The PDK used here is ASAP7 with modified .lib files: the timing, capacitance and power values were changed, while the .lef, .gds and wire RC files are unchanged. All results below are for the modified .lib, and differ from what the original PDK gives.

$ cat src/rtl/timer_pkg.sv
// Shared definitions for the APB timer sequencer: register map, register bit
// positions, clock-select codes, FSM state encodings and a TCR word builder.
package timer_pkg;

    localparam logic [7:0] TdrAddr = 8'h00;
    localparam logic [7:0] TcrAddr = 8'h01;
    localparam logic [7:0] TsrAddr = 8'h02;

    // TCR bit positions
    localparam int unsigned TcrLoad  = 7;
    localparam int unsigned TcrDown  = 5;
    localparam int unsigned TcrEn    = 4;
    localparam int unsigned TcrCksHi = 1;
    localparam int unsigned TcrCksLo = 0;

    // TSR bit positions
    localparam int unsigned TsrOvf = 0;
    localparam int unsigned TsrUdf = 1;
    localparam logic [7:0]  TsrFlags = (8'h01 << TsrOvf) | (8'h01 << TsrUdf);

    // Clock-select encodings
    localparam logic [1:0] CksClk2  = 2'b00;
    localparam logic [1:0] CksClk4  = 2'b01;
    localparam logic [1:0] CksClk8  = 2'b10;
    localparam logic [1:0] CksClk16 = 2'b11;

    typedef logic [3:0] state_t;
    localparam state_t StIdle     = 4'd0;
    localparam state_t StWTdr     = 4'd1;
    localparam state_t StWLoad    = 4'd2;
    localparam state_t StWRun     = 4'd3;
    localparam state_t StPollWait = 4'd4;
    localparam state_t StRTsr     = 4'd5;
    localparam state_t StWClr     = 4'd6;
    localparam state_t StWStop    = 4'd7;
    localparam state_t StDone     = 4'd8;

    function automatic logic [7:0] tcr_word(input logic load, input logic down,
                                            input logic en, input logic [1:0] cks);
        logic [7:0] w;
        w                    = 8'h00;
        w[TcrLoad]           = load;
        w[TcrDown]           = down;
        w[TcrEn]             = en;
        w[TcrCksHi:TcrCksLo] = cks;
        return w;
    endfunction

endpackage

$ cat src/rtl/timer_apb_sequencer_if.sv
// APB bus between the sequencer (master) and the timer (slave).
interface timer_apb_sequencer_if;
    logic       psel;
    logic       penable;
    logic       pwrite;
    logic [7:0] paddr;
    logic [7:0] pwdata;
    logic [7:0] prdata;
    logic       pready;
    logic       pslverr;

    modport master (
        output psel, penable, pwrite, paddr, pwdata,
        input  prdata, pready, pslverr
    );

    modport slave (
        input  psel, penable, pwrite, paddr, pwdata,
        output prdata, pready, pslverr
    );
endinterface

$ cat src/rtl/apb_master_if.sv
// Single-transfer APB master: turns a level req into one SETUP/ACCESS transfer
// and returns a one-cycle ack with the captured read data and error flag.
module apb_master_if (
    input  logic       pclk,
    input  logic       presetn,
    input  logic       req,
    input  logic       wr,
    input  logic [7:0] addr,
    input  logic [7:0] wdata,
    output logic       ack,
    output logic [7:0] rdata,
    output logic       slverr,
    timer_apb_sequencer_if.master apb
);

    logic       psel_q, psel_d, penable_q, penable_d, pwrite_q, pwrite_d;
    logic [7:0] paddr_q, paddr_d, pwdata_q, pwdata_d, rdata_q, rdata_d;
    logic       ack_q, ack_d, slverr_q, slverr_d;

    // Phase sequencing; a req still high during the ack cycle is not re-issued,
    // which also guarantees an idle cycle between transfers.
    always_comb begin
        psel_d    = psel_q;
        penable_d = penable_q;
        pwrite_d  = pwrite_q;
        paddr_d   = paddr_q;
        pwdata_d  = pwdata_q;
        rdata_d   = rdata_q;
        slverr_d  = slverr_q;
        ack_d     = 1'b0;
        if (!psel_q) begin
            if (req && !ack_q) begin
                psel_d   = 1'b1;
                pwrite_d = wr;
                paddr_d  = addr;
                pwdata_d = wdata;
            end
        end else if (!penable_q) begin
            penable_d = 1'b1;
        end else if (apb.pready) begin
            psel_d    = 1'b0;
            penable_d = 1'b0;
            ack_d     = 1'b1;
            rdata_d   = apb.prdata;
            slverr_d  = apb.pslverr;
        end
    end

    // Bus and response registers; reset drops the bus at once.
    always_ff @(posedge pclk or negedge presetn) begin
        if (!presetn) begin
            psel_q    <= 1'b0;
            penable_q <= 1'b0;
            pwrite_q  <= 1'b0;
            paddr_q   <= 8'h00;
            pwdata_q  <= 8'h00;
            rdata_q   <= 8'h00;
            slverr_q  <= 1'b0;
            ack_q     <= 1'b0;
        end else begin
            psel_q    <= psel_d;
            penable_q <= penable_d;
            pwrite_q  <= pwrite_d;
            paddr_q   <= paddr_d;
            pwdata_q  <= pwdata_d;
            rdata_q   <= rdata_d;
            slverr_q  <= slverr_d;
            ack_q     <= ack_d;
        end
    end

    assign apb.psel    = psel_q;
    assign apb.penable = penable_q;
    assign apb.pwrite  = pwrite_q;
    assign apb.paddr   = paddr_q;
    assign apb.pwdata  = pwdata_q;
    assign ack         = ack_q;
    assign rdata       = rdata_q;
    assign slverr      = slverr_q;

endmodule

$ cat src/rtl/timer_apb_sequencer.sv
// Autonomous timer driver: programs TDR/TCR, polls TSR, clears and counts
// overflow/underflow events until the target count or a stop request.
module timer_apb_sequencer
    import timer_pkg::*;
#(
    parameter int unsigned POLL_GAP = 4,
    parameter logic [7:0]  TDR_ADDR = TdrAddr,
    parameter logic [7:0]  TCR_ADDR = TcrAddr,
    parameter logic [7:0]  TSR_ADDR = TsrAddr
) (
    input  logic       pclk,
    input  logic       presetn,
    input  logic       start,
    input  logic       stop,
    input  logic [7:0] cfg_tdr,
    input  logic       cfg_down,
    input  logic [1:0] cfg_cks,
    input  logic [7:0] cfg_nevt,
    timer_apb_sequencer_if.master apb,
    output logic       busy,
    output logic       done,
    output logic       evt,
    output logic [7:0] evt_cnt,
    output logic       err
);

    localparam int unsigned    GapW    = (POLL_GAP > 1) ? $clog2(POLL_GAP) : 1;
    localparam logic [GapW-1:0] GapLast = GapW'(POLL_GAP - 1);

    state_t          state_q, state_d;
    logic [7:0]      tdr_q, tdr_d, nevt_q, nevt_d, evt_cnt_q, evt_cnt_d;
    logic            down_q, down_d, err_q, err_d, stop_pend_q, stop_pend_d;
    logic [1:0]      cks_q, cks_d;
    logic [GapW-1:0] gap_q, gap_d;

    logic       req, wr, ack, slverr, stop_req, last_evt;
    logic [7:0] addr, wdata, rdata;

    apb_master_if u_apb (
        .pclk   (pclk),
        .presetn(presetn),
        .req    (req),
        .wr     (wr),
        .addr   (addr),
        .wdata  (wdata),
        .ack    (ack),
        .rdata  (rdata),
        .slverr (slverr),
        .apb    (apb)
    );

    // A stop seen this cycle acts immediately alongside an earlier latched one.
    assign stop_req = stop_pend_q | stop;
    assign last_evt = (nevt_q != 8'h00) && (({1'b0, evt_cnt_q} + 9'd1) == {1'b0, nevt_q});

    // Sequencing FSM; each transfer state holds req until its ack.
    always_comb begin
        state_d     = state_q;
        tdr_d       = tdr_q;
        down_d      = down_q;
        cks_d       = cks_q;
        nevt_d      = nevt_q;
        evt_cnt_d   = evt_cnt_q;
        err_d       = err_q | (ack & slverr);
        stop_pend_d = stop_pend_q | (stop & (state_q != StIdle));
        gap_d       = '0;
        req         = 1'b0;
        wr          = 1'b1;
        addr        = TDR_ADDR;
        wdata       = 8'h00;
        case (state_q)
            StIdle: begin
                if (start) begin
                    tdr_d       = cfg_tdr;
                    down_d      = cfg_down;
                    cks_d       = cfg_cks;
                    nevt_d      = cfg_nevt;
                    evt_cnt_d   = 8'h00;
                    err_d       = 1'b0;
                    stop_pend_d = 1'b0;
                    state_d     = StWTdr;
                end
            end
            StWTdr: begin
                req   = 1'b1;
                wdata = tdr_q;
                if (ack) state_d = stop_req ? StWStop : StWLoad;
            end
            StWLoad: begin
                req   = 1'b1;
                addr  = TCR_ADDR;
                wdata = tcr_word(1'b1, down_q, 1'b0, cks_q);
                if (ack) state_d = stop_req ? StWStop : StWRun;
            end
            StWRun: begin
                req   = 1'b1;
                addr  = TCR_ADDR;
                wdata = tcr_word(1'b0, down_q, 1'b1, cks_q);
                if (ack) state_d = stop_req ? StWStop : StPollWait;
            end
            StPollWait: begin
                if (stop_req)              state_d = StWStop;
                else if (gap_q == GapLast) state_d = StRTsr;
                else                       gap_d   = gap_q + 1'b1;
            end
            StRTsr: begin
                req  = 1'b1;
                wr   = 1'b0;
                addr = TSR_ADDR;
                if (ack) begin
                    if (stop_req)                          state_d = StWStop;
                    else if ((rdata & TsrFlags) != 8'h00)  state_d = StWClr;
                    else                                   state_d = StPollWait;
                end
            end
            StWClr: begin
                req  = 1'b1;
                addr = TSR_ADDR;
                if (ack) begin
                    evt_cnt_d = (evt_cnt_q == 8'hFF) ? 8'hFF : evt_cnt_q + 8'd1;
                    state_d   = (stop_req || last_evt) ? StWStop : StPollWait;
                end
            end
            StWStop: begin
                req   = 1'b1;
                addr  = TCR_ADDR;
                wdata = tcr_word(1'b0, down_q, 1'b0, cks_q);
                if (ack) state_d = StDone;
            end
            StDone:  state_d = StIdle;
            default: state_d = StIdle;
        endcase
    end

    // State and configuration registers.
    always_ff @(posedge pclk or negedge presetn) begin
        if (!presetn) begin
            state_q     <= StIdle;
            tdr_q       <= 8'h00;
            down_q      <= 1'b0;
            cks_q       <= 2'b00;
            nevt_q      <= 8'h00;
            evt_cnt_q   <= 8'h00;
            err_q       <= 1'b0;
            stop_pend_q <= 1'b0;
            gap_q       <= '0;
        end else begin
            state_q     <= state_d;
            tdr_q       <= tdr_d;
            down_q      <= down_d;
            cks_q       <= cks_d;
            nevt_q      <= nevt_d;
            evt_cnt_q   <= evt_cnt_d;
            err_q       <= err_d;
            stop_pend_q <= stop_pend_d;
            gap_q       <= gap_d;
        end
    end

    assign busy    = (state_q != StIdle);
    assign done    = (state_q == StDone);
    assign evt     = (state_q == StWClr) && ack;
    assign evt_cnt = evt_cnt_q;
    assign err     = err_q;

endmodule

$ cat src/flat_wrapper.sv
// flat-port wrapper written by rule: the top's interface ports become plain ports
module timer_apb_sequencer_flat import timer_pkg::*;
#(
    parameter int unsigned POLL_GAP = 4,
    parameter logic [7:0]  TDR_ADDR = TdrAddr,
    parameter logic [7:0]  TCR_ADDR = TcrAddr,
    parameter logic [7:0]  TSR_ADDR = TsrAddr
)
  (pclk, presetn, start, stop, cfg_tdr, cfg_down, cfg_cks, cfg_nevt, busy, done, evt, evt_cnt, err, apb_psel, apb_penable, apb_pwrite, apb_paddr, apb_pwdata, apb_prdata, apb_pready, apb_pslverr);
  timer_apb_sequencer_if apb_i ();
  input  logic pclk;
  input  logic presetn;
  input  logic start;
  input  logic stop;
  input  logic [7:0] cfg_tdr;
  input  logic cfg_down;
  input  logic [1:0] cfg_cks;
  input  logic [7:0] cfg_nevt;
  output logic busy;
  output logic done;
  output logic evt;
  output logic [7:0] evt_cnt;
  output logic err;
  output wire logic [$bits(apb_i.psel)-1:0] apb_psel;
  output wire logic [$bits(apb_i.penable)-1:0] apb_penable;
  output wire logic [$bits(apb_i.pwrite)-1:0] apb_pwrite;
  output wire logic [$bits(apb_i.paddr)-1:0] apb_paddr;
  output wire logic [$bits(apb_i.pwdata)-1:0] apb_pwdata;
  input wire logic [$bits(apb_i.prdata)-1:0] apb_prdata;
  input wire logic [$bits(apb_i.pready)-1:0] apb_pready;
  input wire logic [$bits(apb_i.pslverr)-1:0] apb_pslverr;
  assign apb_psel = apb_i.psel;
  assign apb_penable = apb_i.penable;
  assign apb_pwrite = apb_i.pwrite;
  assign apb_paddr = apb_i.paddr;
  assign apb_pwdata = apb_i.pwdata;
  assign apb_i.prdata = apb_prdata;
  assign apb_i.pready = apb_pready;
  assign apb_i.pslverr = apb_pslverr;
  timer_apb_sequencer #(.POLL_GAP(POLL_GAP), .TDR_ADDR(TDR_ADDR), .TCR_ADDR(TCR_ADDR), .TSR_ADDR(TSR_ADDR)) u_core (.pclk(pclk), .presetn(presetn), .start(start), .stop(stop), .cfg_tdr(cfg_tdr), .cfg_down(cfg_down), .cfg_cks(cfg_cks), .cfg_nevt(cfg_nevt), .apb(apb_i), .busy(busy), .done(done), .evt(evt), .evt_cnt(evt_cnt), .err(err));
endmodule
$ cat config.mk
export PLATFORM = asap7
export DESIGN_NAME = timer_apb_sequencer_flat
export DESIGN_NICKNAME = d
export VERILOG_FILES = /design/src/rtl/timer_pkg.sv /design/src/rtl/timer_apb_sequencer_if.sv /design/src/rtl/apb_master_if.sv /design/src/rtl/timer_apb_sequencer.sv /design/src/flat_wrapper.sv
export SDC_FILE = /design/constraint.sdc
export NUM_CORES = 1
export LEC_CHECK = 0
export BUFFER_PORTS_ARGS = -buffer_cell BUFx4_ASAP7_75t_R
export CELL_PAD_IN_SITES_DETAIL_PLACEMENT = 1
export CELL_PAD_IN_SITES_GLOBAL_PLACEMENT = 2
export CORE_MARGIN = 1.5
export CORE_UTILIZATION = 40
export CORNER = TC
export DETAILED_ROUTE_END_ITERATION = 12
export PLACE_DENSITY = 0.89
export SYNTH_ARGS = -nofsm -noshare
export SYNTH_HDL_FRONTEND = slang
export SYNTH_SLANG_ARGS = --single-unit
export TC_NLDM_LIB_FILES = /design/modified/asap7sc7p5t_AO_RVT_TT_nldm_211120.lib /design/modified/asap7sc7p5t_INVBUF_RVT_TT_nldm_220122.lib /design/modified/asap7sc7p5t_OA_RVT_TT_nldm_211120.lib /design/modified/asap7sc7p5t_SIMPLE_RVT_TT_nldm_211120.lib /design/modified/asap7sc7p5t_SEQ_RVT_TT_nldm_220123.lib
$ cat constraint.sdc
# times in ps, capacitances in fF
create_clock -name pclk -period 849 [get_ports pclk]
set_input_delay 84.9 -clock pclk [delete_from_list [all_inputs] [get_ports pclk]]
set_output_delay 84.9 -clock pclk [all_outputs]
set_load 0.5 [all_outputs]
$ cat asap7_excerpts/config.mk
# Some lines of asap7/config.mk
# A value set with ?= is a default, which the design's own settings replace.
export DONT_USE_CELLS          = *x1p*_ASAP7* *xp*_ASAP7*
export DONT_USE_CELLS          += SDF* ICG*
export MIN_ROUTING_LAYER       ?= M2
export MIN_CLK_ROUTING_LAYER   ?= M4
export MAX_ROUTING_LAYER       ?= M7
$ cat asap7_excerpts/tech.lef
# Some lines of asap7/lef/asap7_tech_1x_201209.lef
LAYER M2
  TYPE ROUTING ;
  DIRECTION HORIZONTAL ;
  WIDTH 0.018 ;
  PITCH 0.045 0.036 ;
END M2
LAYER M3
  TYPE ROUTING ;
  DIRECTION VERTICAL ;
  PITCH 0.036 ;
  WIDTH 0.018 ;
END M3
LAYER M4
  TYPE ROUTING ;
  DIRECTION HORIZONTAL ;
  PITCH 0.048 ;
  WIDTH 0.024 ;
END M4
LAYER M5
  TYPE ROUTING ;
  DIRECTION VERTICAL ;
  PITCH 0.048 ;
  WIDTH 0.024 ;
END M5
LAYER M6
  TYPE ROUTING ;
  DIRECTION HORIZONTAL ;
  PITCH 0.064 ;
  WIDTH 0.032 ;
END M6
LAYER M7
  TYPE ROUTING ;
  DIRECTION VERTICAL ;
  PITCH 0.064 ;
  WIDTH 0.032 ;
  TYPE ROUTING ;
  DIRECTION VERTICAL ;
END M7
# Some lines of asap7/lef/asap7sc7p5t_28_R_1x_220121a.lef
SITE asap7sc7p5t
  CLASS CORE ;
  SIZE 0.054 BY 0.270 ;
END asap7sc7p5t
$ cat asap7_excerpts/setRC.tcl
# Some lines of asap7/setRC.tcl
# Resistance in kohm and capacitance in fF, per um of wire. Final timing uses extracted values instead.
set_layer_rc -layer M2 -resistance 4.62311E-02 -capacitance 1.84542E-01
set_layer_rc -layer M3 -resistance 3.63251E-02 -capacitance 1.53955E-01
set_layer_rc -layer M4 -resistance 2.03083E-02 -capacitance 1.89434E-01
set_layer_rc -layer M5 -resistance 1.93005E-02 -capacitance 1.71593E-01
set_layer_rc -layer M6 -resistance 1.18619E-02 -capacitance 1.76146E-01
set_layer_rc -layer M7 -resistance 1.25311E-02 -capacitance 1.47030E-01
set_wire_rc -signal -resistance 3.23151E-02 -capacitance 1.73323E-01
set_wire_rc -clock -resistance 5.13971E-02 -capacitance 1.44549E-01
$ cat asap7_excerpts/modified/cells.lib
/* modified .lib (not the original values) */
/* An excerpt, not the whole library; the values are the modified ones that the flow read. Cells:
   for some kinds of gate, the type with the most instances after synthesis of run 1. Some cells of
   the worst setup path after synthesis of run 1 are included. Some of that path's arcs have their
   delay table, with only the index points near the path's slews and loads. Where several tables fit
   an arc's edges, the slowest sets its delay; tables that set no delay on this path are left out.
   The other tables are samples, cut to their first index points. All files have the units and
   conditions of the first. Everything else is left out. */
/* /design/modified/asap7sc7p5t_AO_RVT_TT_nldm_211120.lib (modified) */
library (asap7sc7p5t_AO_RVT_TT_nldm_211120) {
  delay_model : table_lookup;
  capacitive_load_unit (1,ff);
  leakage_power_unit : "1pW";
  time_unit : "1ps";
  voltage_unit : "1V";
  nom_voltage : 0.7;
  lu_table_template (delay_template_7x7_x1) {
    variable_1 : input_net_transition;
    variable_2 : total_output_net_capacitance;
  }
  power_lut_template (power_template_7x7_x1) {
    variable_1 : input_transition_time;
    variable_2 : total_output_net_capacitance;
  }
  cell (AO21x1_ASAP7_75t_R) {
    area : 0.08748;
    leakage_power () {
      value : 92.2131;
    }
    pin (Y) {
      direction : output;
      function : "(A1 * A2) + (B)";
      internal_power () {
        related_pin : "B";
        when : "(!A1 * !A2)";
        rise_power (power_template_7x7_x1) {
          index_1 ("5, 10, 20");
          index_2 ("0.72, 1.44, 2.88");
          values ( \
            "0.106126, 0.110382, 0.113867", \
            "0.101758, 0.105774, 0.109387", \
            "0.0974778, 0.100863, 0.105422" \
          );
        }
      }
    }
    pin (A1) {
      direction : input;
      capacitance : 0.561585;
    }
    pin (A2) {
      direction : input;
      capacitance : 0.57572;
    }
    pin (B) {
      direction : input;
      capacitance : 0.576444;
    }
  }
  cell (AOI22x1_ASAP7_75t_R) {
    area : 0.1458;
    pin (Y) {
      direction : output;
      function : "(!A1 * !B1) + (!A1 * !B2) + (!A2 * !B1) + (!A2 * !B2)";
      timing () {
        related_pin : "B1";
        timing_sense : negative_unate;
        timing_type : combinational;
        when : "(!A1 * !A2 * B2)";
        cell_fall (delay_template_7x7_x1) {
          index_1 ("40, 80");
          index_2 ("0.72, 1.44");
          values ( \
            "30.114, 35.3153", \
            "38.9508, 45.5201" \
          );
        }
      }
    }
    pin (A1) {
      direction : input;
      capacitance : 1.08196;
    }
    pin (A2) {
      direction : input;
      capacitance : 1.21752;
    }
    pin (B1) {
      direction : input;
      capacitance : 0.98723;
    }
    pin (B2) {
      direction : input;
      capacitance : 1.13256;
    }
  }
}
/* /design/modified/asap7sc7p5t_INVBUF_RVT_TT_nldm_220122.lib (modified) */
library (asap7sc7p5t_INVBUF_RVT_TT_nldm_211120) {
  lu_table_template (delay_template_7x7_x1) {
    variable_1 : input_net_transition;
    variable_2 : total_output_net_capacitance;
  }
  cell (BUFx2_ASAP7_75t_R) {
    area : 0.0729;
    leakage_power () {
      value : 110.505;
    }
    pin (Y) {
      direction : output;
      function : "A";
      timing () {
        related_pin : "A";
        timing_sense : positive_unate;
        timing_type : combinational;
        cell_fall (delay_template_7x7_x1) {
          index_1 ("10, 20");
          index_2 ("5.76, 11.52, 23.04");
          values ( \
            "52.9879, 70.9902, 106.088", \
            "59.5488, 77.7409, 112.821" \
          );
        }
      }
    }
    pin (A) {
      direction : input;
      capacitance : 0.539622;
    }
  }
  cell (INVx1_ASAP7_75t_R) {
    area : 0.04374;
    leakage_power () {
      value : 46.5545;
    }
    pin (Y) {
      direction : output;
      function : "!A";
      timing () {
        related_pin : "A";
        timing_sense : negative_unate;
        timing_type : combinational;
        cell_rise (delay_template_7x7_x1) {
          index_1 ("40, 80");
          index_2 ("2.88, 5.76");
          values ( \
            "57.0369, 80.723", \
            "78.2562, 109.726" \
          );
        }
      }
    }
    pin (A) {
      direction : input;
      capacitance : 0.452547;
    }
  }
}
/* /design/modified/asap7sc7p5t_OA_RVT_TT_nldm_211120.lib (modified) */
library (asap7sc7p5t_OA_RVT_TT_nldm_211120) {
  lu_table_template (delay_template_7x7_x1) {
    variable_1 : input_net_transition;
    variable_2 : total_output_net_capacitance;
  }
  cell (OAI21x1_ASAP7_75t_R) {
    area : 0.11664;
    leakage_power () {
      value : 149.891;
    }
    pin (Y) {
      direction : output;
      function : "(!A1 * !A2) + (!B)";
      timing () {
        related_pin : "B";
        timing_sense : negative_unate;
        timing_type : combinational;
        when : "(!A1 * A2)";
        cell_rise (delay_template_7x7_x1) {
          index_1 ("40, 80");
          index_2 ("0.72, 1.44");
          values ( \
            "25.6948, 31.7566", \
            "34.3682, 42.7939" \
          );
        }
      }
    }
    pin (A1) {
      direction : input;
      capacitance : 0.978912;
    }
    pin (A2) {
      direction : input;
      capacitance : 0.838197;
    }
    pin (B) {
      direction : input;
      capacitance : 1.10061;
    }
  }
}
/* /design/modified/asap7sc7p5t_SIMPLE_RVT_TT_nldm_211120.lib (modified) */
library (asap7sc7p5t_SIMPLE_RVT_TT_nldm_211120) {
  lu_table_template (delay_template_7x7_x1) {
    variable_1 : input_net_transition;
    variable_2 : total_output_net_capacitance;
  }
  power_lut_template (power_template_7x7_x1) {
    variable_1 : input_transition_time;
    variable_2 : total_output_net_capacitance;
  }
  cell (AND2x2_ASAP7_75t_R) {
    area : 0.08748;
    leakage_power () {
      value : 106.348;
    }
    pin (Y) {
      direction : output;
      function : "(A * B)";
    }
    pin (A) {
      direction : input;
      capacitance : 0.478493;
    }
    pin (B) {
      direction : input;
      capacitance : 0.521059;
    }
  }
  cell (AND4x1_ASAP7_75t_R) {
    area : 0.10206;
    pin (Y) {
      direction : output;
      function : "(A * B * C * D)";
      timing () {
        related_pin : "A";
        timing_sense : positive_unate;
        timing_type : combinational;
        cell_rise (delay_template_7x7_x1) {
          index_1 ("80, 160");
          index_2 ("2.88, 5.76");
          values ( \
            "82.4635, 101.775", \
            "98.9595, 118.062" \
          );
        }
      }
    }
    pin (A) {
      direction : input;
      capacitance : 0.588674;
    }
    pin (B) {
      direction : input;
      capacitance : 0.546996;
    }
    pin (C) {
      direction : input;
      capacitance : 0.543811;
    }
    pin (D) {
      direction : input;
      capacitance : 0.562101;
    }
  }
  cell (MAJx2_ASAP7_75t_R) {
    area : 0.13122;
    leakage_power () {
      value : 178.943;
    }
    pin (Y) {
      direction : output;
      function : "(A * B) + (A * C) + (B * C)";
      timing () {
        related_pin : "A";
        timing_sense : positive_unate;
        timing_type : combinational;
        cell_rise (delay_template_7x7_x1) {
          index_1 ("5, 10");
          index_2 ("1.44, 2.88");
          values ( \
            "26.822, 31.5815", \
            "28.6478, 33.3978" \
          );
        }
      }
    }
    pin (A) {
      direction : input;
      capacitance : 0.573713;
    }
    pin (B) {
      direction : input;
      capacitance : 1.0826;
    }
    pin (C) {
      direction : input;
      capacitance : 0.92065;
    }
  }
  cell (NAND2x1_ASAP7_75t_R) {
    area : 0.08748;
    leakage_power () {
      value : 74.8131;
    }
    pin (Y) {
      direction : output;
      function : "(!A) + (!B)";
      timing () {
        related_pin : "A";
        timing_sense : negative_unate;
        timing_type : combinational;
        cell_rise (delay_template_7x7_x1) {
          index_1 ("5, 10, 20");
          index_2 ("0.72, 1.44");
          values ( \
            "11.4148, 14.6754", \
            "13.3018, 16.6694", \
            "17.3258, 20.63" \
          );
        }
      }
    }
    pin (A) {
      direction : input;
      capacitance : 0.712932;
    }
    pin (B) {
      direction : input;
      capacitance : 0.713038;
    }
  }
  cell (NOR2x1_ASAP7_75t_R) {
    area : 0.08748;
    leakage_power () {
      value : 113.247;
    }
    pin (Y) {
      direction : output;
      function : "(!A * !B)";
      timing () {
        related_pin : "A";
        timing_sense : negative_unate;
        timing_type : combinational;
        cell_rise (delay_template_7x7_x1) {
          index_1 ("5, 10, 20");
          index_2 ("0.72, 1.44");
          values ( \
            "11.3003, 14.7164", \
            "13.1311, 16.5741", \
            "16.0377, 19.869" \
          );
        }
      }
      internal_power () {
        related_pin : "B";
        rise_power (power_template_7x7_x1) {
          index_1 ("5, 10");
          index_2 ("0.72, 1.44");
          values ( \
            "0.28054, 0.286038", \
            "0.271645, 0.280105" \
          );
        }
      }
    }
    pin (A) {
      direction : input;
      capacitance : 0.89121;
    }
    pin (B) {
      direction : input;
      capacitance : 0.90529;
    }
  }
  cell (OR3x1_ASAP7_75t_R) {
    area : 0.08748;
    leakage_power () {
      value : 140.277;
    }
    pin (Y) {
      direction : output;
      function : "(A) + (B) + (C)";
      timing () {
        related_pin : "A";
        timing_sense : positive_unate;
        timing_type : combinational;
        cell_rise (delay_template_7x7_x1) {
          index_1 ("5, 10");
          index_2 ("0.72, 1.44, 2.88");
          values ( \
            "21.1545, 26.0204, 35.2673", \
            "23.8188, 28.6755, 37.9371" \
          );
        }
      }
    }
    pin (A) {
      direction : input;
      capacitance : 0.550103;
    }
    pin (B) {
      direction : input;
      capacitance : 0.514348;
    }
    pin (C) {
      direction : input;
      capacitance : 0.514614;
    }
  }
  cell (TIEHIx1_ASAP7_75t_R) {
    area : 0.04374;
    leakage_power () {
      value : 0.850528;
    }
    pin (H) {
      direction : output;
      function : "1";
    }
  }
  cell (XNOR2x2_ASAP7_75t_R) {
    area : 0.16038;
    leakage_power () {
      value : 196.326;
    }
    pin (Y) {
      direction : output;
      function : "(A * B) + (!A * !B)";
      timing () {
        related_pin : "A";
        timing_sense : positive_unate;
        timing_type : combinational;
        when : "B";
        cell_rise (delay_template_7x7_x1) {
          index_1 ("5, 10");
          index_2 ("1.44, 2.88, 5.76");
          values ( \
            "26.1426, 30.5545, 38.1312", \
            "27.521, 31.9323, 39.5105" \
          );
        }
      }
    }
    pin (A) {
      direction : input;
      capacitance : 0.943475;
    }
    pin (B) {
      direction : input;
      capacitance : 0.912138;
    }
  }
}
/* /design/modified/asap7sc7p5t_SEQ_RVT_TT_nldm_220123.lib (modified) */
library (asap7sc7p5t_SEQ_RVT_TT_nldm_220123) {
  lu_table_template (delay_template_7x7) {
    variable_1 : input_net_transition;
    variable_2 : total_output_net_capacitance;
  }
  power_lut_template (passive_power_template_7x1) {
    variable_1 : input_transition_time;
  }
  cell (DFFASRHQNx1_ASAP7_75t_R) {
    area : 0.37908;
    leakage_power () {
      value : 378.007;
    }
    pin (QN) {
      direction : output;
      function : "IQN";
      timing () {
        related_pin : "CLK";
        timing_sense : non_unate;
        timing_type : rising_edge;
        cell_fall (delay_template_7x7) {
          index_1 ("5, 10");
          index_2 ("2.88, 5.76, 11.52");
          values ( \
            "84.0201, 100.807, 127.825", \
            "86.1818, 102.968, 129.993" \
          );
        }
      }
    }
    pin (CLK) {
      direction : input;
      capacitance : 0.416609;
      internal_power () {
        when : "(!D * !RESETN * !SETN * !QN)";
        rise_power (passive_power_template_7x1) {
          index_1 ("5, 10");
          values ( \
            "0.360469, 0.356546" \
          );
        }
      }
    }
    pin (D) {
      direction : input;
      capacitance : 0.505511;
    }
    pin (RESETN) {
      direction : input;
      capacitance : 0.665811;
    }
    pin (SETN) {
      direction : input;
      capacitance : 0.971505;
    }
    ff (IQN,IQNN) {
      clear : "!SETN";
      clocked_on : "CLK";
      next_state : "!D";
      preset : "!RESETN";
    }
  }
}
Results with the modified .lib:
Cells and area after synthesis of run 1, for the excerpt's cell types
{ "synth_cells_by_type": {"columns": ["lib_cell", "count", "total_area_um2"], "rows": [
  ["DFFASRHQNx1", 52, 19.712],
  ["INVx1", 40, 1.750],
  ["AO21x1", 34, 2.974],
  ["NOR2x1", 27, 2.362],
  ["BUFx2", 19, 1.385],
  ["OAI21x1", 12, 1.400],
  ["OR3x1", 10, 0.875],
  ["AND2x2", 9, 0.787],
  ["NAND2x1", 8, 0.700],
  ["AND4x1", 7, 0.714],
  ["XNOR2x2", 3, 0.481],
  ["AOI22x1", 2, 0.292],
  ["MAJx2", 1, 0.131],
  ["TIEHIx1", 1, 0.044],
  ["other types (21)", 77, 9.010],
  ["total", 302, 42.617]
]} }

Slew, load and delay along the worst setup path after synthesis of run 1
No wires, ideal clock.
{ "synth_launch": {"kind": "reg-to-reg", "launch_clk_at_ps": 0.0} }
{ "synth_arcs": {"columns": ["lib_cell", "pins", "edges", "in_slew_ps", "load_cap_fF", "cell_delay_ps", "out_arrival_ps"], "rows": [
  ["DFFASRHQNx1", "CLK->QN", "rise->fall", 0.0, 3.34, 84.5, 84.5],
  ["INVx1", "A->Y", "fall->rise", 51.3, 3.66, 70.1, 154.6],
  ["AND4x1", "A->Y", "rise->rise", 86.8, 4.06, 91.8, 246.4],
  ["AOI22x1", "B1->Y", "rise->fall", 67.5, 0.50, 34.3, 280.7],
  ["OA21x2", "B->Y", "fall->fall", 43.2, 0.54, 52.1, 332.7],
  ["BUFx2", "A->Y", "fall->fall", 18.1, 7.43, 63.6, 396.3],
  ["OAI21x1", "B->Y", "fall->rise", 54.2, 0.45, 26.2, 422.5],
  ["AO32x1", "B1->Y", "rise->rise", 44.3, 0.51, 62.5, 485.0]
]} }
{ "synth_path_end": {"arrival_ps": 485.0, "required_ps": 815.3, "setup_slack_ps": 330.3} }

Results with the modified .lib:
==> reports/metrics.yaml, run 1 <==
outcome:
  status: "finished clean"
sta:
  postLayoutSetupSlackWorst_ps: 121.8
  hold_viol: 0
  layout_skew_ps: 14.11
  setup_viol_count_final: 0
  fmax_ghz: 1.375
  timing.final.crit_share: 0.8565
  rsz0062_at_grt: "false"
  setup_total_negative_slack_ps: 0
  worst_pin_slew_ps: 259.1
  minimum_clock_period_ps: 727.2
  slew_headroom: 0.1905
  report.final.slew_viol_count: 0
route:
  drt_drc_violations_left: 0
  route.final.wire_length_um: 885
  wl_per_cell_um: 1.879
  detail_route.iter0.violations: 92
  number_of_detailed_route_iterations_in_the_first_pass: 4
  routed-wl-m3_um: 426
  drt.antenna.violating_nets: 0
  wl_m2_um: 345
  vias_per_cell: 6.335
  m4_wirelength_from_detailed_routing_um: 69
  routed-via-count: 2984
power:
  powerDensity_nw_per_um2: 7244
  ir_drop_uv: 2204
  leakage_power_nw: 36.18
cts:
  cts_h_tree_depth: 2
  post_cts.repair.setup_buffers: 0
  clk-insertion-delay-late_ps: 119
  path_clk_slew_ps: 88
  cts.sinks: 52
  cts_resized: 0
  ctsRootBufferMaster: "BUFx2_ASAP7_75t_R"
  cts-buffers-inserted: 5
  clk_path_buf_depth: 2
  cts_tree: "built"
yosys:
  synth_sequential_area_ratio: 0.4625
  netlist-cell-type-count: 35
  post_synth_inst_count: 302
  post_synth_instance_area_um2: 42.62
  synth.avg_cell_area_um2: 0.1411
  yosysWarningCount: 1
  synth-seq-cells: 52
cells_and_area:
  area_growth_pct: 20.87
  antenna_cells_inserted: 0
  finish.net_count: 429
  final_cell_count_no_fill: 471
  post_route_cells_drive_above_1_share: 0.2720
grt:
  first_global_vias: 2926
  wire_length_of_the_first_global_routing_pass_mm: 1.448
  grt_overflow: 0
  groute.usage.overall: 0.06207
  largest_net_degree_at_the_start_of_global_routing: 53
placement:
  place.gp.congestion: 0.5259
  portBuffers: 51
  placed_instance_count: 461
  worst_case_setup_slack_after_placement_ps: 266.0
  dp.final_hpwl_um: 667
job:
  max_cap_viol_count: 0
die:
  core-area_um2: 102.5
  start_util: 0.4158
  chipHeight_um: 13.32
  floorplan.die.width_um: 13.32
  row_count: 37
  fp.dieArea_um2: 177.4
  ios: 64
setup_path:
  worst_setup_path_end_kind: "primary output"
  start_to_end_type_of_the_worst_setup_path: "register to primary output"
  critical_path_arrival_ps: 642
  cp-start-kind: "register"
  critical_path.max_fanout: 15
  required_ps: 764
hold_path:
  class_of_the_tightest_hold_or_removal_check: "primary input to register"
[final cells by class]
type,count,area [µm²]
Tie cell,58,2.537
Tap cell,74,2.158
Sequential cell,52,19.71
Inverter,41,1.823
Timing Repair Buffer,53,5.351
Fill cell,718,50.99
Multi-Input combinational cell,185,19.17
Clock buffer,6,0.5686
Clock inverter,2,0.1895
[metal layers]
metal | up-vias | track usage
M7 | - | 0
M6 | 0 | 0
M5 | 2 | 0.02484
M4 | 43 | 0.02218
M3 | 137 | 0.1234
M2 | 1650 | 0.1335
M1 | 1152 | -
[cells in the mapped netlist]
| master | n | area share |
|---|---|---|
| DFFASRHQNx1_ASAP7_75t_R | 52 | 0.46 |
| INVx1_ASAP7_75t_R | 40 | 0.041 |
| AO21x1_ASAP7_75t_R | 34 | 0.070 |
| NOR2x1_ASAP7_75t_R | 27 | 0.055 |
| BUFx2_ASAP7_75t_R | 19 | 0.033 |
| OA21x2_ASAP7_75t_R | 12 | 0.029 |
| OAI21x1_ASAP7_75t_R | 12 | 0.033 |
| OR3x1_ASAP7_75t_R | 10 | 0.021 |
| AND2x2_ASAP7_75t_R | 9 | 0.018 |
| OR2x2_ASAP7_75t_R | 9 | 0.018 |
| AND3x1_ASAP7_75t_R | 8 | 0.016 |
| NAND2x1_ASAP7_75t_R | 8 | 0.016 |
| AND4x1_ASAP7_75t_R | 7 | 0.017 |
| OR4x1_ASAP7_75t_R | 7 | 0.017 |
| AOI21x1_ASAP7_75t_R | 6 | 0.016 |
| OAI22x1_ASAP7_75t_R | 6 | 0.021 |
| AO32x1_ASAP7_75t_R | 5 | 0.014 |
| BUFx6f_ASAP7_75t_R | 3 | 0.010 |
| OA211x2_ASAP7_75t_R | 3 | 0.0082 |
| OA222x2_ASAP7_75t_R | 3 | 0.012 |
| XNOR2x2_ASAP7_75t_R | 3 | 0.011 |
| XOR2x2_ASAP7_75t_R | 3 | 0.011 |
| AO221x1_ASAP7_75t_R | 2 | 0.0068 |
| AOI22x1_ASAP7_75t_R | 2 | 0.0068 |
| NOR3x1_ASAP7_75t_R | 2 | 0.0075 |
| AND5x1_ASAP7_75t_R | 1 | 0.0027 |
| AO211x2_ASAP7_75t_R | 1 | 0.0055 |
| AO22x2_ASAP7_75t_R | 1 | 0.0034 |
| AOI211x1_ASAP7_75t_R | 1 | 0.0041 |
| INVx3_ASAP7_75t_R | 1 | 0.0017 |
| MAJx2_ASAP7_75t_R | 1 | 0.0031 |
| OR4x2_ASAP7_75t_R | 1 | 0.0027 |
| OR5x1_ASAP7_75t_R | 1 | 0.0027 |
| TIEHIx1_ASAP7_75t_R | 1 | 0.0010 |
| TIELOx1_ASAP7_75t_R | 1 | 0.0010 |
[kinds of logic after synthesis]
group                      after synthesis  synth area share
AOI/OAI and AO/OA                       88            0.2292
and+or+nand+nor                         90            0.1950
other                                    2          0.002053
buffers and inverters                   63           0.08553
adders and majority gates                1          0.003079
DFF                                     52            0.4625
xor gates and xnor gates                 6           0.02258
[path summary, 6_finish.rpt]
kind / startpoint / endpoint / slack (ps) / depth (start not counted)
worst max-delay path: u_core.state_q[0]$_DFFE_PN0P_ / evt / 122 / 5
worst min-delay path: cfg_tdr[0] / u_core.tdr_q[0]$_DFFE_PN0P_ / 13 / 2
worst max register to register: u_core.state_q[1]$_DFFE_PN0P_ / u_core.evt_cnt[1]$_DFFE_PN0P_ / 257 / 6
worst min register to register: u_core.tdr_q[3]$_DFFE_PN0P_ / u_core.u_apb.apb.pwdata[3]$_DFFE_PN0P_ / 68 / 1
max in group asynchronous: presetn / u_core.u_apb.apb.psel$_DFF_PN0_ / 753 / 2
min in group asynchronous: presetn / u_core.evt_cnt[3]$_DFFE_PN0P_ / 37 / 2
[stage by stage]
step / instance area (µm²) / utilization / power (mW) / hold slack [ps]
3_5_place_dp: 50.61 / 0.4937 / 0.3408 / 78.57
2_1_floorplan: 45.07 / - / 0.3080 / 58.45
6_report: 51.51 / 0.5026 / 0.3731 / 13.39
5_1_grt: 51.51 / 0.5026 / 0.3896 / 0.6034
4_1_cts: 51.37 / 0.5011 / 0.3759 / 3.802
3_3_place_gp: 50.61 / 0.4937 / 0.3385 / 78.13
[critical path, cell delays in order, from the launching register on]
cell and delay [ps]:
DFFASRHQNx1_ASAP7_75t_R 147, INVx1_ASAP7_75t_R 97, OR4x1_ASAP7_75t_R 83, OR2x2_ASAP7_75t_R 69, INVx3_ASAP7_75t_R 53, BUFx4_ASAP7_75t_R 72
[power breakdown]
| group | switching [mW] | internal (mW) | total (mW) |
|---|---|---|---|
| clock network | 0.0226 | 0.0141 | 0.0366 |
| registers | 0.0318 | 0.140 | 0.172 |
| logic | 0.0694 | 0.0953 | 0.165 |
| total | 0.124 | 0.249 | 0.373 |
[cell usage in the layout (no fill, tap or decap), drive strengths merged]
cell type  instances
AO211              1
OR4                8
AOI21              6
INV               43
AO221              2
OA211              3
OR2                9
AND4               7
TIEHI             52
TIELO              6
AOI211             1
OAI21             12
OR3               10
XNOR2              3
OR5                1
AND2               9
AOI22              2
XOR2               3
AO21              34
OA222              3
OA21              12
NOR3               2
NAND2              8
AND5               1
AO22               1
NOR2              27
BUF               59
OAI22              6
AND3               8
MAJ                1
DFFASRHQN         52
AO32               5
[state kept, by name, summed over array words and instances, names as in the netlist, 2 cells and up]
register / count
u_core.nevt_q: 8
u_core.gap_q: 2
u_core.tdr_q: 8
u_core.u_apb.rdata: 2
u_core.evt_cnt: 8
u_core.u_apb.apb.paddr: 2
u_core.cks_q: 2
u_core.state_q: 4
u_core.u_apb.apb.pwdata: 8
[timing repair]
action / CTS / global route
hold buffers: 0 / 2
setup endpoints to repair: 0 / 0
hold endpoints to repair: 0 / 2
Note: power is estimated with default switching activity, not from simulation.
==> run 2, diff against run 1 <==
Settings changed: CORE_UTILIZATION 40 to 25, PLACE_DENSITY 0.89 to 0.62.
Results with the modified .lib:
==> run 2 against run 1 <==
Effect of this change: global-route usage decreased by 1.5 points; clock skew decreased by 5.9 ps; count of clock-buffer cells in the layout decreased by 1; register-to-register slack lost 5 ps; fmax up 0.98%; die area rose by 45%; utilization shrank 18 points; first-iteration DRC count fell by 34%; largest cell class unchanged.
==> reports/metrics.yaml, run 2 (synthesis results as in run 1) <==
route:
  wl_per_cell_um: 1.973  # was 1.879 µm
  drt_drc_violations_left: 0  # unchanged
  routed-via-count: 3045  # was 2984
  number_of_detailed_route_iterations_in_the_first_pass: 2  # was 4
  drt.antenna.violating_nets: 0  # unchanged
  wl_m2_um: 419  # was 345 µm
  m4_wirelength_from_detailed_routing_um: 58  # was 69 µm
  detail_route.iter0.violations: 61  # was 92
  vias_per_cell: 6.227  # was 6.335
  routed-wl-m3_um: 446  # was 426 µm
  route.final.wire_length_um: 965  # was 885 µm
cts:
  clk-insertion-delay-late_ps: 120  # was 119 ps
  cts_resized: 0  # unchanged
  clk_path_buf_depth: 2  # unchanged
  ctsRootBufferMaster: "BUFx4_ASAP7_75t_R"  # was BUFx2_ASAP7_75t_R
  cts-buffers-inserted: 5  # unchanged
  post_cts.repair.setup_buffers: 0  # unchanged
  path_clk_slew_ps: 56  # was 88 ps
  cts_h_tree_depth: 2  # unchanged
  cts_tree: "built"  # unchanged
  cts.sinks: 52  # unchanged
  ctsHoldBuffers: 0  # unchanged
die:
  chipHeight_um: 16.06  # was 13.32 µm
  ios: 64  # unchanged
  row_count: 47  # was 37
  start_util: 0.2581  # was 0.4158
  core-area_um2: 165.1  # was 102.5 µm²
  floorplan.die.width_um: 16.06  # was 13.32 µm
  fp.dieArea_um2: 257.8  # was 177.4 µm²
outcome:
  status: "finished clean"  # unchanged
sta:
  fmax_ghz: 1.389  # was 1.375 GHz
  slew_headroom: 0.1765  # was 0.1905
  hold_ws_ps: 8.140  # was 13.39 ps
  report.final.slew_viol_count: 0  # unchanged
  setup_viol_count_final: 0  # unchanged
  hold_viol: 0  # unchanged
  rsz0062_at_grt: "false"  # unchanged
  minimum_clock_period_ps: 720.1  # was 727.2 ps
  layout_skew_ps: 8.235  # was 14.11 ps
  worst_pin_slew_ps: 263.5  # was 259.1 ps
  setup_total_negative_slack_ps: 0  # unchanged
  timing.final.crit_share: 0.8482  # was 0.8565
setup_path:
  crit_path_cell_chain: "INVx1 -> OR4x1 -> OR2x2 -> INVx3 -> BUFx4"  # unchanged
  reg_to_reg_critical_path_endpoint: "u_core.evt_cnt[1]$_DFFE_PN0P_"  # unchanged
  crit_path_top_delay_cell: "DFFASRHQNx1_ASAP7_75t_R"  # unchanged
  required_ps: 764  # about the same
  critical_path_arrival_ps: 635  # was 642 ps
  cp_slowest_stage_delay_ps: 140  # was 147 ps
  timing.rr.start: "u_core.state_q[1]$_DFFE_PN0P_"  # unchanged
  worst_setup_path_end_kind: "primary output"  # unchanged
  timing.critical_path.from: "u_core.state_q[0]$_DFFE_PN0P_"  # unchanged
  reg2regPathDepth: 6  # unchanged
  start_to_end_type_of_the_worst_setup_path: "register to primary output"  # unchanged
  cp-start-kind: "register"  # unchanged
  critical_path.max_fanout: 15  # unchanged
  timing.reg2reg.setup_slack_ps: 253  # was 257 ps
cells_and_area:
  layout_common_cells: "BUFx4_ASAP7_75t_R, DFFASRHQNx1_ASAP7_75t_R, TIEHIx1_ASAP7_75t_R"  # was DFFASRHQNx1_ASAP7_75t_R, TIEHIx1_ASAP7_75t_R, BUFx4_ASAP7_75t_R
  area_growth_pct: 23.16  # was 20.87%
  layout.cells.most_common: "BUFx4_ASAP7_75t_R"
  antenna_cells_inserted: 0  # unchanged
  filler_cell_count: 937  # was 718
  post_route_cells_drive_above_1_share: 0.2684  # was 0.2720
  finish.net_count: 427  # was 429
power:
  power_switching_uw: 127.7  # was 123.8 µW
  leakage_power_nw: 36.33  # was 36.18 nW
  pwr-share-comb: 0.437  # was 0.442
  internal_power_contribution_uw: 250.8  # was 249.4 µW
  reg_power_frac: 0.454  # was 0.460
  ir_drop_uv: 1335  # was 2204 µV
  clock_power_share: 0.110  # was 0.098
  sw_frac_of_total: 0.3374  # was 0.3317
  powerDensity_nw_per_um2: 7213  # was 7244 nW/µm²
grt:
  groute.usage.overall: 0.04658  # was 0.06207
  wire_length_of_the_first_global_routing_pass_mm: 1.583  # was 1.448 mm
  largest_net_degree_at_the_start_of_global_routing: 53  # unchanged
  first_global_vias: 2914  # was 2926
  grt_overflow: 0  # unchanged
placement:
  dp.final_hpwl_um: 712.9  # was 667 µm
  place.gp.congestion: 0.5121  # was 0.5259
  portBuffers: 51  # unchanged
job:
  max_cap_viol_count: 0  # unchanged
hold_path:
  class_of_the_tightest_hold_or_removal_check: "primary input to async pin"  # was primary input to register
## run 2: worst max-delay path, delay by kind of cell (launching register included)
kind,cells,cell delay (ps)
flops,1,140
simple gates,2,152
buf+inv,3,220
## run 2: layer usage
| metal | GRT usage | share of wire | vias to the layer above |
|---|---|---|---|
| M1 | - | - | 1148 |
| M2 | 0.1087 | 0.43 | 1751 |
| M3 | 0.08736 | 0.46 | 109 |
| M4 | 0.01590 | 0.060 | 37 |
| M5 | 0.01598 | 0.041 | 0 |
| M6 | 0 | 0 | 0 |
| M7 | 0 | 0 | - |
## run 2: worst max path at each step
stage,depth (start not counted),slack [ps],endpoint
floorplan,7,330,u_core.evt_cnt[1]$_DFFE_PN0P_
global placement,6,252,u_core.evt_cnt[1]$_DFFE_PN0P_
detailed placement,6,254,u_core.evt_cnt[1]$_DFFE_PN0P_
CTS,5,121,evt
global route,5,92,evt
finish,5,129,evt
## run 2: layout make-up
class / count / area (µm²) / share of cell area
Clock buffer: 5 / 0.5103 / 0.009722
Multi-Input combinational cell: 185 / 19.17 / 0.3653
Timing Repair Buffer: 51 / 5.205 / 0.09917
Tap cell: 94 / 2.741 / 0.05222
Clock inverter: 3 / 0.7873 / 0.01500
Sequential cell: 52 / 19.71 / 0.3756
Inverter: 41 / 1.823 / 0.03472
Tie cell: 58 / 2.537 / 0.04833
## run 2: per-stage QoR
stage                       util  cells  power, mW  setup WS, ps  instance area (µm²)
after CTS                 0.3178    489     0.3827         121.4                52.49
after detailed placement  0.3100    481     0.3425         253.6                51.19
after global routing      0.3178    489     0.3963         92.28                52.49
after floorplan                -    358     0.3080         330.3                45.07
after global placement    0.3100    481     0.3418         252.0                51.19
final                     0.3178    489     0.3786         128.9                52.49
## run 2: power groups by stage
stage               logic, mW  clock network, mW  registers [mW]
global placement        0.166                  0           0.176
CTS                     0.167             0.0432           0.172
detailed placement      0.167                  0           0.176
floorplan               0.144                  0           0.164
finish                  0.165             0.0415           0.172
global route            0.176             0.0450           0.175
==> run 3, diff against run 2 <==
Clock period 849 ps to 685 ps, I/O delays scaled along.
Results with the modified .lib:
==> run 3 against run 2 <==
Effect of this change: critical path type unchanged; first-iteration DRC count shrank 33%; flip-flop and latch count unchanged; cell count is 5.1% higher; sequential share of layout area decreased by 1.3 points; clock power increased by 25%; worst setup slack got worse by 75 ps; utilization rose by 1.1 points; wire length is 0.10% lower; power up 26%.
==> reports/metrics.yaml, run 3 (synthesis results as in run 1) <==
outcome:
  status: "finished clean"  # unchanged
route:
  wl_per_cell_um: 1.875  # was 1.973 µm
  drt.antenna.violating_nets: 0  # unchanged
  routed-via-count: 3129  # was 3045
  wl_m2_um: 421  # was 419 µm
  routed-wl-m3_um: 444  # was 446 µm
  dr.max_layer_used: "M5"  # unchanged
  drt_drc_violations_left: 0  # unchanged
  vias_per_cell: 6.088  # was 6.227
  m4_wirelength_from_detailed_routing_um: 57  # was 58 µm
  number_of_detailed_route_iterations_in_the_first_pass: 3  # was 2
  detail_route.iter0.violations: 41  # was 61
  route.final.wire_length_um: 964  # was 965 µm
grt:
  largest_net_degree_at_the_start_of_global_routing: 53  # unchanged
  wire_length_of_the_first_global_routing_pass_mm: 1.561  # was 1.583 mm
  first_global_vias: 2934  # was 2914
  groute.usage.overall: 0.04667  # was 0.04658
  grt_overflow: 0  # unchanged
setup_path:
  required_ps: 617  # was 764 ps
  cp-start-kind: "register"  # unchanged
  critical_path_arrival_ps: 563  # was 635 ps
  worst_setup_path_end_kind: "primary output"  # unchanged
  start_to_end_type_of_the_worst_setup_path: "register to primary output"  # unchanged
  critical_path.max_fanout: 10  # was 15
cts:
  ctsRootBufferMaster: "BUFx4_ASAP7_75t_R"  # unchanged
  cts_tree: "built"  # unchanged
  cts.sinks: 52  # unchanged
  clk_path_buf_depth: 2  # unchanged
  clk-insertion-delay-late_ps: 121  # was 120 ps
  cts-buffers-inserted: 5  # unchanged
  path_clk_slew_ps: 59  # was 56 ps
  cts_h_tree_depth: 2  # unchanged
sta:
  rsz0062_at_grt: "false"  # unchanged
  worst_pin_slew_ps: 259.6  # was 263.5 ps
  report.final.slew_viol_count: 0  # unchanged
  layout_skew_ps: 7.745  # was 8.235 ps
  fmax_ghz: 1.583
  setup_viol_count_final: 0  # unchanged
  setup_total_negative_slack_ps: 0  # unchanged
  slew_headroom: 0.1888  # was 0.1765
  hold_viol: 0  # unchanged
  minimum_clock_period_ps: 631.6
  timing.final.crit_share: 0.9221
die:
  row_count: 47  # unchanged
  ios: 64  # unchanged
  floorplan.die.width_um: 16.06  # unchanged
  fp.dieArea_um2: 257.8  # unchanged
  chipHeight_um: 16.06  # unchanged
  core-area_um2: 165.1  # unchanged
  start_util: 0.2581  # unchanged
power:
  power_consumption_uw: 475.5  # was 378.6 µW
  leakage_power_nw: 37.83  # was 36.33 nW
  powerDensity_nw_per_um2: 8746  # was 7213 nW/µm²
  ir_drop_uv: 1661  # was 1335 µV
cells_and_area:
  area_growth_pct: 27.58  # was 23.16%
  layout.core_utilization: 0.3292  # was 0.3178
  finish.net_count: 452  # was 427
  layout_common_cells: "BUFx4_ASAP7_75t_R, DFFASRHQNx1_ASAP7_75t_R, TIEHIx1_ASAP7_75t_R"  # unchanged
  final_cell_count_no_fill: 514  # was 489
  layout.cells.most_common: "BUFx4_ASAP7_75t_R"  # unchanged
  post_route_cells_drive_above_1_share: 0.3143  # was 0.2684
  antenna_cells_inserted: 0  # unchanged
hold_path:
  class_of_the_tightest_hold_or_removal_check: "primary input to register"  # was primary input to async pin
placement:
  placed_instance_count: 482  # was 481
  place.gp.congestion: 0.5175  # was 0.5121
  dp.final_hpwl_um: 713.9  # was 712.9 µm
  portBuffers: 51  # unchanged
job:
  max_cap_viol_count: 0  # unchanged
==> run 3: changes by cell type in the layout (fill, tap and decap cells not counted) <==
cell and delta:
INVx1_ASAP7_75t_R -1, BUFx2_ASAP7_75t_R +22, BUFx3_ASAP7_75t_R +3, INVx2_ASAP7_75t_R +1
==> run 3: area by class of cell <==
class                      instances  area [µm²]
clock buffer                       5      0.5103
tap                               94       2.741
sequential                        52       19.71
multi-input combinational        185       19.17
fill                             944       110.8
tie                               58       2.537
inverter                          41       1.837
clock inverter                     3      0.7873
timing repair buffer              76       7.071
==> run 3: worst paths after layout <==
path	depth (start not counted)	start	end	slack (ps)
hold / removal	3	stop	u_core.stop_pend_q$_DFF_PN0_	23
min in group asynchronous	2	presetn	u_core.nevt_q[3]$_DFFE_PN0P_	23
max in group asynchronous	2	presetn	u_core.u_apb.apb.penable$_DFFE_PN0P_	609
setup / recovery	5	u_core.state_q[3]$_DFFE_PN0P_	evt	53
hold reg to reg	1	u_core.tdr_q[6]$_DFFE_PN0P_	u_core.u_apb.apb.pwdata[6]$_DFFE_PN0P_	73
setup reg to reg	6	u_core.state_q[1]$_DFFE_PN0P_	u_core.evt_cnt[1]$_DFFE_PN0P_	90
==> run 3: per-layer routing <==
layer,up-vias,GRT usage
M1,1198,-
M2,1779,0.1095
M3,113,0.08575
M4,39,0.01665
M5,0,0.01691
M6,0,0
M7,-,0
==> run 3: repair_timing <==
item | CTS | global route
gates resized for setup | 0 | 1
hold buffers | 21 | 1
hold endpoints to repair | 72 | 1
endpoints found under the setup margin | 0 | 1
setup buffers | 0 | 2
==> run 3: per-stage QoR <==
stage	hold slack (ps)	worst slack, ps	area [µm²]
finish	22.71	53.37	54.37
global route	16.75	19.24	54.37
CTS	2.486	19.20	54.11
detailed placement	79.23	98.97	51.28
global placement	78.58	99.66	51.28
floorplan	42.05	166.3	45.07
==> run 3: worst max-delay path, stage by stage, from the launching register on <==
cell                     delay (ps)
DFFASRHQNx1_ASAP7_75t_R         123
INVx2_ASAP7_75t_R                48
OR4x1_ASAP7_75t_R                71
OR2x2_ASAP7_75t_R                70
INVx3_ASAP7_75t_R                54
BUFx4_ASAP7_75t_R                73
==> run 3: power breakdown <==
group | internal, mW | switching [mW] | total [mW] | leakage [nW]
sequential | 0.173 | 0.0370 | 0.210 | 11.3
clock | 0.0195 | 0.0322 | 0.0518 | 0.990
combinational | 0.123 | 0.0904 | 0.214 | 25.5
total | 0.316 | 0.160 | 0.476 | 37.8
